## config.mk

```make
export PLATFORM = ihp-sg13g2
export DESIGN_NAME = instruction_fetch_unit
export DESIGN_NICKNAME = d
export VERILOG_FILES = /design/src/rtl/instruction_fetch_unit.sv
export SDC_FILE = /design/constraint.sdc
export NUM_CORES = 1
export LEC_CHECK = 0
export BUFFER_PORTS_ARGS = -buffer_cell sg13g2_buf_2
export CAP_MARGIN = 40
export CORE_ASPECT_RATIO = 1.1
export CORE_MARGIN = 25
export CORE_UTILIZATION = 57
export DETAILED_ROUTE_END_ITERATION = 6
export PLACE_DENSITY = 0.87
export SYNTH_ARGS = -nofsm -noshare
export SYNTH_HDL_FRONTEND = slang
export SYNTH_SLANG_ARGS = --single-unit
```

## constraint.sdc

```tcl
create_clock -name clk -period 1.7 [get_ports clk]
set_input_delay 0.34 -clock clk [delete_from_list [all_inputs] [get_ports clk]]
set_output_delay 0.34 -clock clk [all_outputs]
set_load 0.03 [all_outputs]
```

## src/rtl/instruction_fetch_unit.sv

```systemverilog
// Instruction fetch unit for a 5-stage RV32 pipeline.
// Owns the fetch PC and issues in-order, word-aligned requests to instruction
// memory. Returned instructions land in a small prefetch FIFO and are handed
// to decode together with their PC. Redirects flush the FIFO, retarget both PC
// counters and discard every response still in flight from the old path.
module instruction_fetch_unit #(
    parameter int              XLEN        = 32,
    parameter int              INSTR_WIDTH = 32,
    parameter logic [XLEN-1:0] RESET_PC    = '0,
    parameter int              FIFO_DEPTH  = 2
) (
    input  logic                   clk,
    input  logic                   rst,

    // Request channel to instruction memory
    output logic                   imem_req_valid,
    input  logic                   imem_req_ready,
    output logic [XLEN-1:0]        imem_req_addr,

    // In-order response channel from instruction memory
    input  logic                   imem_rsp_valid,
    input  logic [INSTR_WIDTH-1:0] imem_rsp_data,

    // Control-flow redirect from a later stage
    input  logic                   redirect_valid,
    input  logic [XLEN-1:0]        redirect_pc,

    // Decode interface
    input  logic                   id_stall,
    output logic                   if_valid,
    output logic [INSTR_WIDTH-1:0] if_instr,
    output logic [XLEN-1:0]        if_pc
);

    // Counter width holds 0..FIFO_DEPTH inclusive; pointer width indexes the FIFO.
    localparam int CW = $clog2(FIFO_DEPTH) + 1;
    localparam int PW = $clog2(FIFO_DEPTH);

    // Credit limit, one bit wider than the counters so the sum never wraps.
    localparam logic [CW:0] DEPTH_LIMIT = (CW+1)'(FIFO_DEPTH);

    // Architectural PC step for fixed 32-bit instructions.
    localparam logic [XLEN-1:0] PC_STEP = XLEN'(4);

    // ------------------------------------------------------------------
    // State
    // ------------------------------------------------------------------
    logic [XLEN-1:0]        fetch_pc;      // address of the next request
    logic [XLEN-1:0]        rsp_pc;        // PC of the next kept response
    logic [CW-1:0]          outstanding;   // accepted requests not yet answered
    logic [CW-1:0]          drop;          // responses still to be discarded

    logic [INSTR_WIDTH-1:0] instr_q [FIFO_DEPTH];
    logic [XLEN-1:0]        pc_q    [FIFO_DEPTH];
    logic [PW-1:0]          wr_ptr;
    logic [PW-1:0]          rd_ptr;
    logic [CW-1:0]          fifo_count;

    // ------------------------------------------------------------------
    // Handshake decode
    // ------------------------------------------------------------------
    logic                   credit_ok;
    logic                   req_fire;
    logic                   rsp_accept;
    logic                   push;
    logic                   pop;
    logic                   fifo_empty;
    logic [CW-1:0]          outstanding_nxt;
    logic [XLEN-1:0]        redirect_aligned;

    // Credit counts requests in flight plus buffered entries; a pop in the
    // same cycle does not free a slot, keeping the request path off the
    // decode stall path.
    assign credit_ok = ({1'b0, outstanding} + {1'b0, fifo_count}) < DEPTH_LIMIT;

    assign imem_req_valid = !rst && !redirect_valid && credit_ok;
    assign imem_req_addr  = fetch_pc;
    assign req_fire       = imem_req_valid && imem_req_ready;

    // A response with nothing outstanding is a protocol violation and is
    // ignored so the counters cannot underflow.
    assign rsp_accept = !rst && imem_rsp_valid && (outstanding != '0);

    // Responses are kept only when no discards are pending and the path is
    // not being redirected in this very cycle.
    assign push = rsp_accept && (drop == '0) && !redirect_valid;

    assign fifo_empty = (fifo_count == '0);
    assign pop        = !rst && !fifo_empty && !id_stall && !redirect_valid;

    assign outstanding_nxt  = outstanding + CW'(req_fire) - CW'(rsp_accept);
    assign redirect_aligned = {redirect_pc[XLEN-1:2], 2'b00};

    // ------------------------------------------------------------------
    // PC counters, outstanding tracker and drop counter
    // ------------------------------------------------------------------
    // Advance fetch/response PCs and track in-flight and to-be-dropped requests.
    always_ff @(posedge clk) begin
        // NOTE: sequential state uses non-blocking assignments so every
        // register samples the pre-edge values of the others.
        if (rst) begin
            fetch_pc    <= RESET_PC;
            rsp_pc      <= RESET_PC;
            outstanding <= '0;
            drop        <= '0;
        end else begin
            outstanding <= outstanding_nxt;
            if (redirect_valid) begin
                // Everything still in flight after this cycle belongs to the
                // abandoned path; repeated redirects simply re-capture it.
                fetch_pc <= redirect_aligned;
                rsp_pc   <= redirect_aligned;
                drop     <= outstanding_nxt;
            end else begin
                if (req_fire) begin
                    fetch_pc <= fetch_pc + PC_STEP;
                end
                if (push) begin
                    rsp_pc <= rsp_pc + PC_STEP;
                end
                if (rsp_accept && (drop != '0)) begin
                    drop <= drop - CW'(1);
                end
            end
        end
    end

    // ------------------------------------------------------------------
    // Prefetch FIFO
    // ------------------------------------------------------------------
    // Maintain FIFO pointers and occupancy; reset and redirect both empty it.
    always_ff @(posedge clk) begin
        if (rst || redirect_valid) begin
            wr_ptr     <= '0;
            rd_ptr     <= '0;
            fifo_count <= '0;
        end else begin
            if (push) begin
                wr_ptr <= wr_ptr + PW'(1);
            end
            if (pop) begin
                rd_ptr <= rd_ptr + PW'(1);
            end
            case ({push, pop})
                2'b10:   fifo_count <= fifo_count + CW'(1);
                2'b01:   fifo_count <= fifo_count - CW'(1);
                default: fifo_count <= fifo_count;
            endcase
        end
    end

    // Write the returned instruction and its PC into the tail slot.
    always_ff @(posedge clk) begin
        // NOTE: the storage array is deliberately not reset; occupancy is
        // tracked by fifo_count and empty slots are never presented.
        if (push) begin
            instr_q[wr_ptr] <= imem_rsp_data;
            pc_q[wr_ptr]    <= rsp_pc;
        end
    end

    // ------------------------------------------------------------------
    // Decode-side outputs
    // ------------------------------------------------------------------
    // Present the FIFO head to decode, zeroed whenever nothing is valid.
    always_comb begin
        // NOTE: every output gets a default first so no path can leave one
        // unassigned and infer a latch.
        if_valid = 1'b0;
        if_instr = '0;
        if_pc    = '0;
        if (!rst && !fifo_empty) begin
            if_valid = 1'b1;
            if_instr = instr_q[rd_ptr];
            if_pc    = pc_q[rd_ptr];
        end
    end

    // ------------------------------------------------------------------
    // Simulation check
    // ------------------------------------------------------------------
    // Flag a memory response that arrives with no request outstanding.
    always_ff @(posedge clk) begin
        if (!rst) begin
            assert (!(imem_rsp_valid && (outstanding == '0)));
        end
    end

endmodule

```

Word-level counts from Yosys, hierarchy flattened
Memories as Yosys holds them, arrays and structs flattened. A register that Yosys moved wholly into a read port is not among the register bits.
Cells that the tools add are included.
{"block": "word_totals", "output_inout_bits": 98, "n_memories": 2, "ramBits": 128, "ff_bits": 72, "input_bits": 70}
{"block": "classes", "n_lt_le_gt_ge": 1, "n_addsub": 10, "eq_ne": 2, "reduce_logical": 25, "mux": 16}
{"memory": "instr_q", "words": 2, "word_bits": 32, "read_ports": 1, "rd_clocked_by_memory_dff": 1, "wr": 1, "line": "53", "rtl": "logic [INSTR_WIDTH-1:0] instr_q [FIFO_DEPTH];"}
{"memory": "pc_q", "words": 2, "word_bits": 32, "read_ports": 1, "rd_clocked_by_memory_dff": 1, "wr": 1, "line": "54", "rtl": "logic [XLEN-1:0] pc_q [FIFO_DEPTH];"}
{"op": "two-way mux 32 bit", "count": 6}
{"op": "adder 32 x 3 -> 32 bit, second input constant", "count": 2}
{"op": "nonzero test 2 bit", "count": 6}
{"op": "logical AND 1 bit", "count": 11}
{"op": "two-way mux 1 bit", "count": 7}
{"op": "zero test 1 bit", "count": 4}
{"op": "zero test 2 bit", "count": 2}
{"op": "two-way mux 2 bit", "count": 2}
{"op": "case mux 2 bit (2 select lines)", "count": 1}
{"op": "subtractor 2 x 1 -> 2 bit, second input constant", "count": 2}
{"op": "adder 2 x 2 -> 3 bit", "count": 1}
{"op": "less-than comparator 3 x 2 -> 1 bit, second input constant", "count": 1}
{"op": "adder 1 bit, second input constant", "count": 2}
{"op": "adder 2 x 1 -> 2 bit", "count": 1}
{"op": "adder 2 x 1 -> 2 bit, second input constant", "count": 1}
{"op": "equality test 2 x 1 -> 1 bit, second input constant", "count": 1}
{"op": "equality test 2 bit, second input constant", "count": 1}
{"op": "OR reduction 2 bit", "count": 1}
{"op": "subtractor 2 x 1 -> 2 bit", "count": 1}
{"op": "logical OR 1 bit", "count": 1}

Logic depth before layout (Yosys ltp)
Gate-level depths: netlist (run 1).
{"block": "logic_depth", "word_depth": 7, "depth_mapped": 9, "ltp_nobuf": 5}

Worst setup path before layout (run 1)
OpenSTA, ideal clock, no wires.
{"block": "synth_path", "path_kind": "input port to flip-flop", "start": "in rst", "end": "mem pc_q[0][8]", "cell_stages": 8, "path_slack_ns": 0.221, "required_time_ns": 1.578, "t_arrival_ns": 1.357, "path_cell_list": "buf_8 > or2_1 > buf_2 > or4_1 > nor2_1 > buf_1 > buf_2 > mux2_1"}
{"block": "synth_via", "elab_chain_len": 7}
{"item": "start, declared", "line": "13", "rtl": "input logic rst,"}
{"item": "zero test 1 bit"}
{"item": "logical AND 1 bit (2 in a row)", "line": "82", "rtl": "assign rsp_accept = !rst && imem_rsp_valid && (outstanding != '0);"}
{"item": "logical AND 1 bit (2 in a row)", "line": "86", "rtl": "assign push = rsp_accept && (drop == '0) && !redirect_valid;"}
{"item": "two-way mux 1 bit", "line": "156", "rtl": "if (push) begin"}
{"item": "two-way mux 1 bit (not written as such)", "line": "158", "rtl": "pc_q[wr_ptr] <= rsp_pc;"}
{"item": "end, declared", "line": "54"}
Every way passes these cells.

Worst setup path in the final report (run 1)
{"block": "layout_path", "start": "reg fifo_count[1]", "end": "out if_instr[18]"}
{"block": "layout_via", "elab_chain_len": 4}
{"item": "start, declared", "line": "57", "rtl": "logic [CW-1:0] fifo_count;"}
{"item": "start signal, assigned", "line": "145", "rtl": "2'b10: fifo_count <= fifo_count + CW'(1);"}
{"item": "start signal, assigned", "line": "146", "rtl": "2'b01: fifo_count <= fifo_count - CW'(1);"}
{"item": "start signal, assigned", "line": "147", "rtl": "default: fifo_count <= fifo_count;"}
{"item": "zero test 2 bit", "line": "88", "rtl": "assign fifo_empty = (fifo_count == '0);"}
{"item": "zero test 1 bit", "line": "172", "rtl": "if (!rst && !fifo_empty) begin"}
{"item": "logical AND 1 bit", "line": "172"}
{"item": "two-way mux 32 bit", "line": "172"}
{"item": "end, declared", "line": "31", "rtl": "output logic [INSTR_WIDTH-1:0] if_instr,"}
Every way passes these cells.

==> metrics.cfg, run 1 <==
[timing]
fin_crit_ps=1610
hold_violations=0
period_share_pct=94.8
tns_ps=0
skew_ps=5.71
slew_viol_final=0
slew_headroom_pct=83.4
setup_viol=0
setup_slack_ps=88.6
max_freq_ghz=0.621
fin_hold_ws_ps=165
tightest_slew_ps=416
drv_fanout=1

[die]
initial_core_util_pct=57.8
die_area_um2=52200
die_height_um=237
io_pins=168
coreArea_um2=31400
die_w_um=220
n_tap_cell=0
rows=49

[grt]
grt-ovfl-total=0
grt_pass1_vias=8439
grt_usage_pct=9.81
antenna_found_initial=0
grt_max_degree=17
grt_first_pass_wirelength_um=58800

[placement]
place_ws_ps=95.9
gp_congestion=0.560
dp.final_hpwl_um=30300
numPortBuffers=161

[cts]
cts_tree=done
clockRootBuffer=buf_8
cts_buffers=49
ctsHoldBuffers=0
cts_sinks=193
clockBufferDepth=3
clk_latency_ps=370
clk_pin_slew_ps=30
h-tree-depth=5

[yosys]
syn_inst=1010
synthTopCellsByCount=193 x dfrbpq_1, 132 x mux2_1, 116 x a21oi_1
synth_largest_area_cell=dfrbpq_1
synth.most_common_cell=dfrbpq_1
ys.flop_type=dfrbpq_1
yosysWarnings=1
yosys-top-cells-area=dfrbpq_1 52%, mux2_1 13%, a21oi_1 5.8%, nor2_1 3.8%, nor2b_1 3.6%
avgSynthCellArea_um2=18.0
yosysUniqueCellTypes=33
ys_ff_latch=193
netlist.area_leader.share_pct=52.1
synth_area_um2=18100
synth-seq-area-share_pct=52.1

[routing]
ant_nets=0
firstDrtPassIters=5
viasPerCell=5.76
vias=8284
drt-wirelength-per-cell_um=26.6
drt-total-wl_um=38300
drt_drc_violations_left=0
drt_first_iter_violations=577

[status]
status=finished with violations
violations=fanout limit

[cells_and_area]
diodes=0
nFillCells=1341
syn2layout_area_growth_pct=25.3
finalNetCount=1510
drive_gt1_share_pct=17.7
fin_util_pct=72.4

[power]
power_leakage_nw=701
power_mw=11.6
p_per_area_nw_per_um2=511
vdd_ir_drop_max_uv=6920

[hold_path]
hp-class=in2reg

[critical_path]
path_max_fanout=8
cp.required_ps=1360
cp-start-kind=flip-flop
arrival_ps=1270
end_kind=primary output
crit_type=reg2out

[run]
cap_violations=0

[cells in the final DEF, fill, tap and decap left out, types with 3 or more instances in the layout]
master / count
tiehi: 193
dfrbpq_1: 190
buf_2: 189
mux2_1: 132
a21oi_1: 116
nor2_1: 94
buf_1: 88
nor2b_1: 72
nand2_1: 48
o21ai_1: 40
buf_8: 34
nand3_1: 31
nor4_1: 23
xnor2_1: 22
nand4_1: 18
inv_1: 17
buf_16: 16
and2_1: 15
a22oi_1: 14
and3_1: 10
and4_1: 9
nor3_1: 9
a21o_1: 9
xor2_1: 8
or3_1: 6
a221oi_1: 6
nand2b_1: 5
buf_4: 5
tielo: 4
nor4_2: 3
dfrbpq_2: 3
[report_power, final]
part	switching [mW]	internal, mW	total [mW]
clock network	1.37	2.79	4.17
registers	0.160	6.55	6.71
logic	0.394	0.351	0.745
total	1.93	9.70	11.6
[timing repair]
action                                  4_1_cts  5_1_grt
pin swaps                                     1        1
resized for setup                             4       12
gates cloned                                  0        0
setup buffers                                 2        1
endpoints found under the setup margin       50       51
[per-stage QoR]
step	instance area, um2	std cells
3_3_place_gp	21200	1386
5_1_grt	22700	1439
6_report	22700	1439
4_1_cts	22700	1438
3_5_place_dp	21200	1386
2_1_floorplan	19600	1205
[path summary, 6_finish.rpt]
path / cells after the start / to / start / slack, ps
worst max-delay path: 6 / if_instr[18] / fifo_count[1] / 90
worst min-delay path: 3 / imem_req_addr[13] / redirect_pc[13] / 160
worst max register to register: 7 / imem_req_addr[25] / imem_req_addr[15] / 150
worst min register to register: 2 / pc_q[1][7] / pc_q[1][7] / 290
[critical path, stage by stage, from the launching register on]
cell,delay (ps)
dfrbpq_2,210
nor2_1,60
or2_2,170
buf_4,120
buf_4,90
nor2_1,100
buf_2,150
[layer usage]
metal / routed length (um) / share of wire [%] / track usage (%)
Metal2: 19300 / 50 / 24.7
Metal3: 17000 / 45 / 15.4
Metal4: 1890 / 4.9 / 0.205
Metal5: 37 / 0.097 / 0
[final cells by class]
type                       instances  area [um2]  share of cell area, %
clock buffer                      49        1500                   6.62
inverter                          16        87.1                  0.383
multi-input combinational        700        7800                   34.3
sequential                       193        9460                   41.6
tie                              197        1430                   6.29
clock inverter                     1        5.44                 0.0239
timing repair buffer             283        2450                   10.8
[flip-flops by register name (all words and copies together), names as in the netlist, named ones only]
| register | cells |
|---|---|
| rd_ptr | 1 |
| rsp_pc | 30 |
| outstanding | 2 |
| instr_q | 64 |
| pc_q | 60 |
| imem_req_addr | 30 |
| wr_ptr | 1 |
| fifo_count | 2 |
| drop | 2 |
[cell families (layout without fill, tap and decap cells)]
group / count (synthesis) / count (layout) / share of synthesized area, %
mux: 132 / 132 / 13.2
flops: 193 / 193 / 52.1
xor+xnor: 30 / 30 / 2.40
buf+inv: 115 / 349 / 4.88
other cells: 2 / 197 / 0.0800
compound gates: 185 / 185 / 9.74
simple gates: 353 / 353 / 17.6
Note: power is estimated with default switching activity, not from simulation.
==> run 2: changes to the inputs <==
--- a/config.mk
+++ b/config.mk
@@ -7,11 +7,12 @@
 export LEC_CHECK = 0
 export BUFFER_PORTS_ARGS = -buffer_cell sg13g2_buf_2
 export CAP_MARGIN = 40
-export CORE_ASPECT_RATIO = 1.1
 export CORE_MARGIN = 25
 export CORE_UTILIZATION = 57
 export DETAILED_ROUTE_END_ITERATION = 6
 export PLACE_DENSITY = 0.87
+export REMOVE_ABC_BUFFERS = 1
+export SETUP_SLACK_MARGIN = 0.3
 export SYNTH_ARGS = -nofsm -noshare
 export SYNTH_HDL_FRONTEND = slang
 export SYNTH_SLANG_ARGS = --single-unit
==> run 2 against run 1 <==
Compared with the run above: the run still ends with fanout limit unresolved; clock power rose by 1%; critical path type unchanged; flip-flop and latch count is the same; combinational power up 18%; global-route usage grew 0.83 points; power rose by 1.8%; largest cell class unchanged.
==> metrics.cfg, run 2 (synthesized netlist as in run 1, its figures left out) <==
[timing]
slew_viol_final=0
hold_violations=0
drv_fanout=1
slew_headroom_pct=86.9
period_share_pct=93.0
tns_ps=0
skew_ps=12.5
fin_crit_ps=1580
fin_hold_ws_ps=154
tightest_slew_ps=329
max_freq_ghz=0.633
rsz0062_at_grt=true
setup_viol=0

[die]
die_height_um=228
rows=46
die_w_um=228
initial_core_util_pct=58.8
coreArea_um2=30900
n_tap_cell=0
io_pins=168
die_area_um2=52200

[routing]
drt_drc_violations_left=0
drt-wirelength-per-cell_um=31.0
routedLengthmetal2_um=23900
viasPerCell=6.13
drt_first_iter_violations=547
route.metal4.wl_um=2940
vias=9049
firstDrtPassIters=4
wl_metal3_um=18900
maxUsedRoutingLayer=Metal5
ant_nets=0
drt-total-wl_um=45800

[run]
cap_violations=0

[critical_path]
r2r_start=fifo_count[1]
cp-start-kind=flip-flop
crit_type=reg2out
arrival_ps=1240
cp.required_ps=1360
end_kind=primary output
startpoint=fifo_count[1]
path_max_fanout=8

[power]
p_clk_share_pct=35.7
sequentialPowerShare_pct=56.8
power.net_switching_mw=2.08
power_leakage_nw=608
comb_power_share_pct=7.4
vdd_ir_drop_max_uv=8440
power.internal_mw=9.75
p_per_area_nw_per_um2=473
switching_share_pct=17.6
power_mw=11.8

[status]
status=finished with violations
violations=fanout limit

[cts]
cts_sinks=193
cts_tree=done
cts_buffers=49
clockBufferDepth=3
clockRootBuffer=buf_8
clk_pin_slew_ps=30
h-tree-depth=5
clk_latency_ps=380

[cells_and_area]
diodes=0
fin_util_pct=81.1
final_common_cell=tiehi
nFillCells=1054
syn2layout_area_growth_pct=37.9
drive_gt1_share_pct=28.7
largest_registers=instr_q: 64 flops, pc_q: 60 flops
design_area_um2=25000
largest-register=instr_q
finalNetCount=1547
final_cell_mix=193 x tiehi, 182 x dfrbpq_1, 142 x buf_2, 132 x mux2_1, 99 x buf_8
largest_reg_flops=64

[grt]
grt_first_pass_wirelength_um=63700
grt-ovfl-total=0
grt_max_degree=17
grt_pass1_vias=8796
grt_usage_pct=10.6
antenna_found_initial=0

[placement]
numPortBuffers=161
gp_congestion=0.559
dp.final_hpwl_um=29600
placed_area_um2=21300

[hold_path]
hp-class=in2reg
min-delay-start=redirect_pc[27]

run 2: cell types whose count changed in the layout (fill, tap and decap cells not counted), moves of 22 or more:
cell | before | now
buf_8 | 34 | 99
nor2_1 | 94 | 43
nor2_2 | 1 | 52
buf_2 | 189 | 142
nor2b_1 | 72 | 48
nor2b_2 | 0 | 24
a21oi_1 | 116 | 94
a21oi_2 | 0 | 22
run 2: metal layers:
layer | global-route usage (%) | up-vias
Metal5 | 0 | -
Metal4 | 0.769 | 10
Metal3 | 16.0 | 459
Metal2 | 27.1 | 4180
Metal1 | - | 4400
run 2: power groups by stage:
stage          Combinational [mW]  Clock, mW  Sequential (mW)
6_report                    0.882       4.23             6.73
5_1_grt                     0.956       4.43             6.74
4_1_cts                     0.788       4.20             6.71
3_5_place_dp                0.736          0             6.75
3_3_place_gp                0.710          0             6.74
2_1_floorplan               0.440          0             6.75
run 2: stage by stage:
| stage | instances | worst slack, ps |
|---|---|---|
| after global routing | 1476 | 37.3 |
| after global placement | 1382 | 77.6 |
| after detailed placement | 1383 | -108 |
| after floorplan | 1106 | -1450 |
| final | 1476 | 120 |
| after CTS | 1448 | 154 |
run 2: worst paths after layout:
path / to / slack [ps] / cells past startpoint
hold / removal: imem_req_addr[27] / 150 / 3
setup / recovery: if_instr[4] / 120 / 6
setup reg to reg: imem_req_addr[4] / 210 / 9
hold reg to reg: pc_q[1][2] / 300 / 2
run 2: area by class of cell:
class / instances / area [um2] / area share [%]
Clock buffer: 49 / 1500 / 6.01
Clock inverter: 1 / 5.44 / 0.0217
Multi-Input combinational cell: 700 / 8300 / 33.2
Inverter: 16 / 88.9 / 0.355
Tie cell: 197 / 1430 / 5.71
Sequential cell: 193 / 9470 / 37.9
Timing Repair Buffer: 320 / 4230 / 16.9
run 2: timing repair:
item / in CTS / in global routing
setup endpoints to repair: 153 / 183
setup buffers: 15 / 28
pin swaps: 41 / 43
gates resized for setup: 219 / 99
hold buffers: 0 / 0
run 2: critical path: stages, from the launching register on:
cell and delay (ps):
dfrbpq_2 190, nor2_2 40, or2_2 170, buf_8 120, buf_16 90, nor2_1 100
buf_4 150
==> run 3: changes to the inputs <==
--- a/config.mk
+++ b/config.mk
@@ -10,7 +10,7 @@
 export CORE_MARGIN = 25
 export CORE_UTILIZATION = 57
 export DETAILED_ROUTE_END_ITERATION = 6
-export PLACE_DENSITY = 0.87
+export PLACE_DENSITY_LB_ADDON = 0.08
 export REMOVE_ABC_BUFFERS = 1
 export SETUP_SLACK_MARGIN = 0.3
 export SYNTH_ARGS = -nofsm -noshare
==> run 3 against run 2 <==
Compared with the run above: sequential share of layout area fell by 0.37 points; clock power about the same; maximum frequency decreased by 0.40%; the run still ends with fanout limit unresolved; first-iteration DRC count rose by 8.8%; critical endpoint is now if_instr[19].
==> metrics.cfg, run 3 (synthesized netlist as in run 1, its figures left out) <==
[routing]
drt_first_iter_violations=595
wl_metal3_um=18200
drt-wirelength-per-cell_um=27.9
route.metal4.wl_um=934
routedLengthmetal2_um=22100
ant_nets=0
vias=8485
drt_drc_violations_left=0
drt-total-wl_um=41300
firstDrtPassIters=4
viasPerCell=5.74

[die]
n_tap_cell=0
initial_core_util_pct=58.8
coreArea_um2=30900
die_height_um=228
io_pins=168
die_area_um2=52200
rows=46
die_w_um=228

[cells_and_area]
diodes=0
final_common_cell=tiehi
largest_registers=instr_q: 64 flops, pc_q: 60 flops
largest-register=instr_q
drive_gt1_share_pct=28.1
design_area_um2=25200
final_cell_mix=193 x tiehi, 187 x dfrbpq_1, 137 x buf_2, 132 x mux2_1, 116 x buf_8
largest_reg_flops=64
finalNetCount=1550
syn2layout_area_growth_pct=39.1

[hold_path]
hp-class=in2reg
min-delay-start=redirect_pc[18]
whs_endpoint=imem_req_addr[18]
hold_path_depth=3

[cts]
clk_latency_ps=390
h-tree-depth=5
ctsHoldBuffers=0
clk_pin_slew_ps=30
clockRootBuffer=buf_8
clockBufferDepth=3
cts_tree=done
cts_buffers=49
cts_sinks=193

[timing]
fin_crit_ps=1590
hold_violations=0
rsz0062_at_grt=true
slew_headroom_pct=88.1
tightest_slew_ps=300
period_share_pct=93.3
tns_ps=0
skew_ps=22.9
fin_hold_ws_ps=147
setup_viol=0
drv_fanout=1
max_freq_ghz=0.630
slew_viol_final=0

[critical_path]
crit_slowest_cell=dfrbpq_2
path_max_fanout=8
arrival_ps=1250
crit_type=reg2out
reg2reg_slack_ps=270
r2r_end=imem_req_addr[23]
cp.required_ps=1360
r2r_start=imem_req_addr[11]
critPathTopFamily=simple AND/OR/NAND/NOR gates
reg2regPathDepth=6
cp.depth=6
path_buf_inv=3
end_kind=primary output
cp-start-kind=flip-flop
crit_path_max_incr_delay_ps=190
crit_chain=nor2_2 > or2_2 > buf_8 > buf_16 > nor2_2 > buf_8

[status]
status=finished with violations
violations=fanout limit

[placement]
gp_congestion=0.562
placed_area_um2=21200
dp.final_hpwl_um=28900
numPortBuffers=161

[power]
power.internal_mw=9.74
power_mw=11.8
vdd_ir_drop_max_uv=8680
power_leakage_nw=587
comb_power_share_pct=7.1
switching_share_pct=17.1
p_clk_share_pct=35.8
p_per_area_nw_per_um2=465
sequentialPowerShare_pct=57.1
power.net_switching_mw=2.01

[run]
cap_violations=0

[grt]
grt_pass1_vias=8478
grt_first_pass_wirelength_um=57800
grt-ovfl-total=0
grt_usage_pct=9.63
grt_max_degree=17
antenna_found_initial=0

run 3: cell types whose count changed in the layout (fill, tap and decap cells not counted), moves of 5 or more:
cell      change
buf_1         +6
buf_2         -5
buf_4        -16
buf_8        +17
dfrbpq_1      +5
dfrbpq_2      -5
nor2_1       -10
nor2_2       +10
nor2b_1       +5
nor2b_2       -5
run 3: worst register-to-register path, stage by stage, from the launching register on:
cell      delay, ps
dfrbpq_1        250
nand3_1         200
buf_1           180
nor4_1          310
nand3_1         170
or3_1           170
nand3_1          60
run 3: how the worst max path moves through the flow:
| stage | endpoint | startpoint | slack (ps) |
|---|---|---|---|
| 2_1_floorplan | instr_q[0][0] | rst | -1450 |
| 3_3_place_gp | pc_q[0][18] | rst | 60 |
| 3_5_place_dp | instr_q[0][1] | rst | -130 |
| 4_1_cts | if_instr[5] | fifo_count[1] | 140 |
| 5_1_grt | if_instr[19] | flip-flop | 40 |
| 6_report | if_instr[19] | fifo_count[0] | 110 |
run 3: final cells by class:
type                       instances  area [um2]
clock inverter                     1        5.44
inverter                          16        99.8
timing repair buffer             323        4440
clock buffer                      49        1500
sequential                       193        9470
fill                            1113        5630
tie                              197        1430
multi-input combinational        700        8300
run 3: repair_timing:
action,4_1_cts,5_1_grt
setup buffers,14,28
resized for setup,144,195
pin swaps,26,54
endpoints found under the setup margin,111,167
run 3: metrics by stage:
| stage | utilization [%] | std cells | setup slack, ps |
|---|---|---|---|
| after detailed placement | 68.8 | 1387 | -129 |
| after CTS | 76.9 | 1451 | 141 |
| after global routing | 81.8 | 1479 | 36.7 |
| after global placement | 68.8 | 1385 | 60.3 |
| final | 81.8 | 1479 | 113 |
| after floorplan | - | 1106 | -1450 |
run 3: layer usage:
| layer | global-route usage (%) | share of wire [%] |
|---|---|---|
| Metal5 | 0 | 0 |
| Metal2 | 23.3 | 54 |
| Metal4 | 0 | 2.3 |
| Metal3 | 15.9 | 44 |
run 3: power by group through the flow:
stage | clock, mW | combinational (mW) | sequential, mW
global route | 4.43 | 0.910 | 6.73
global placement | 0 | 0.701 | 6.74
detailed placement | 0 | 0.715 | 6.76
finish | 4.20 | 0.833 | 6.71
CTS | 4.23 | 0.743 | 6.70
floorplan | 0 | 0.440 | 6.75
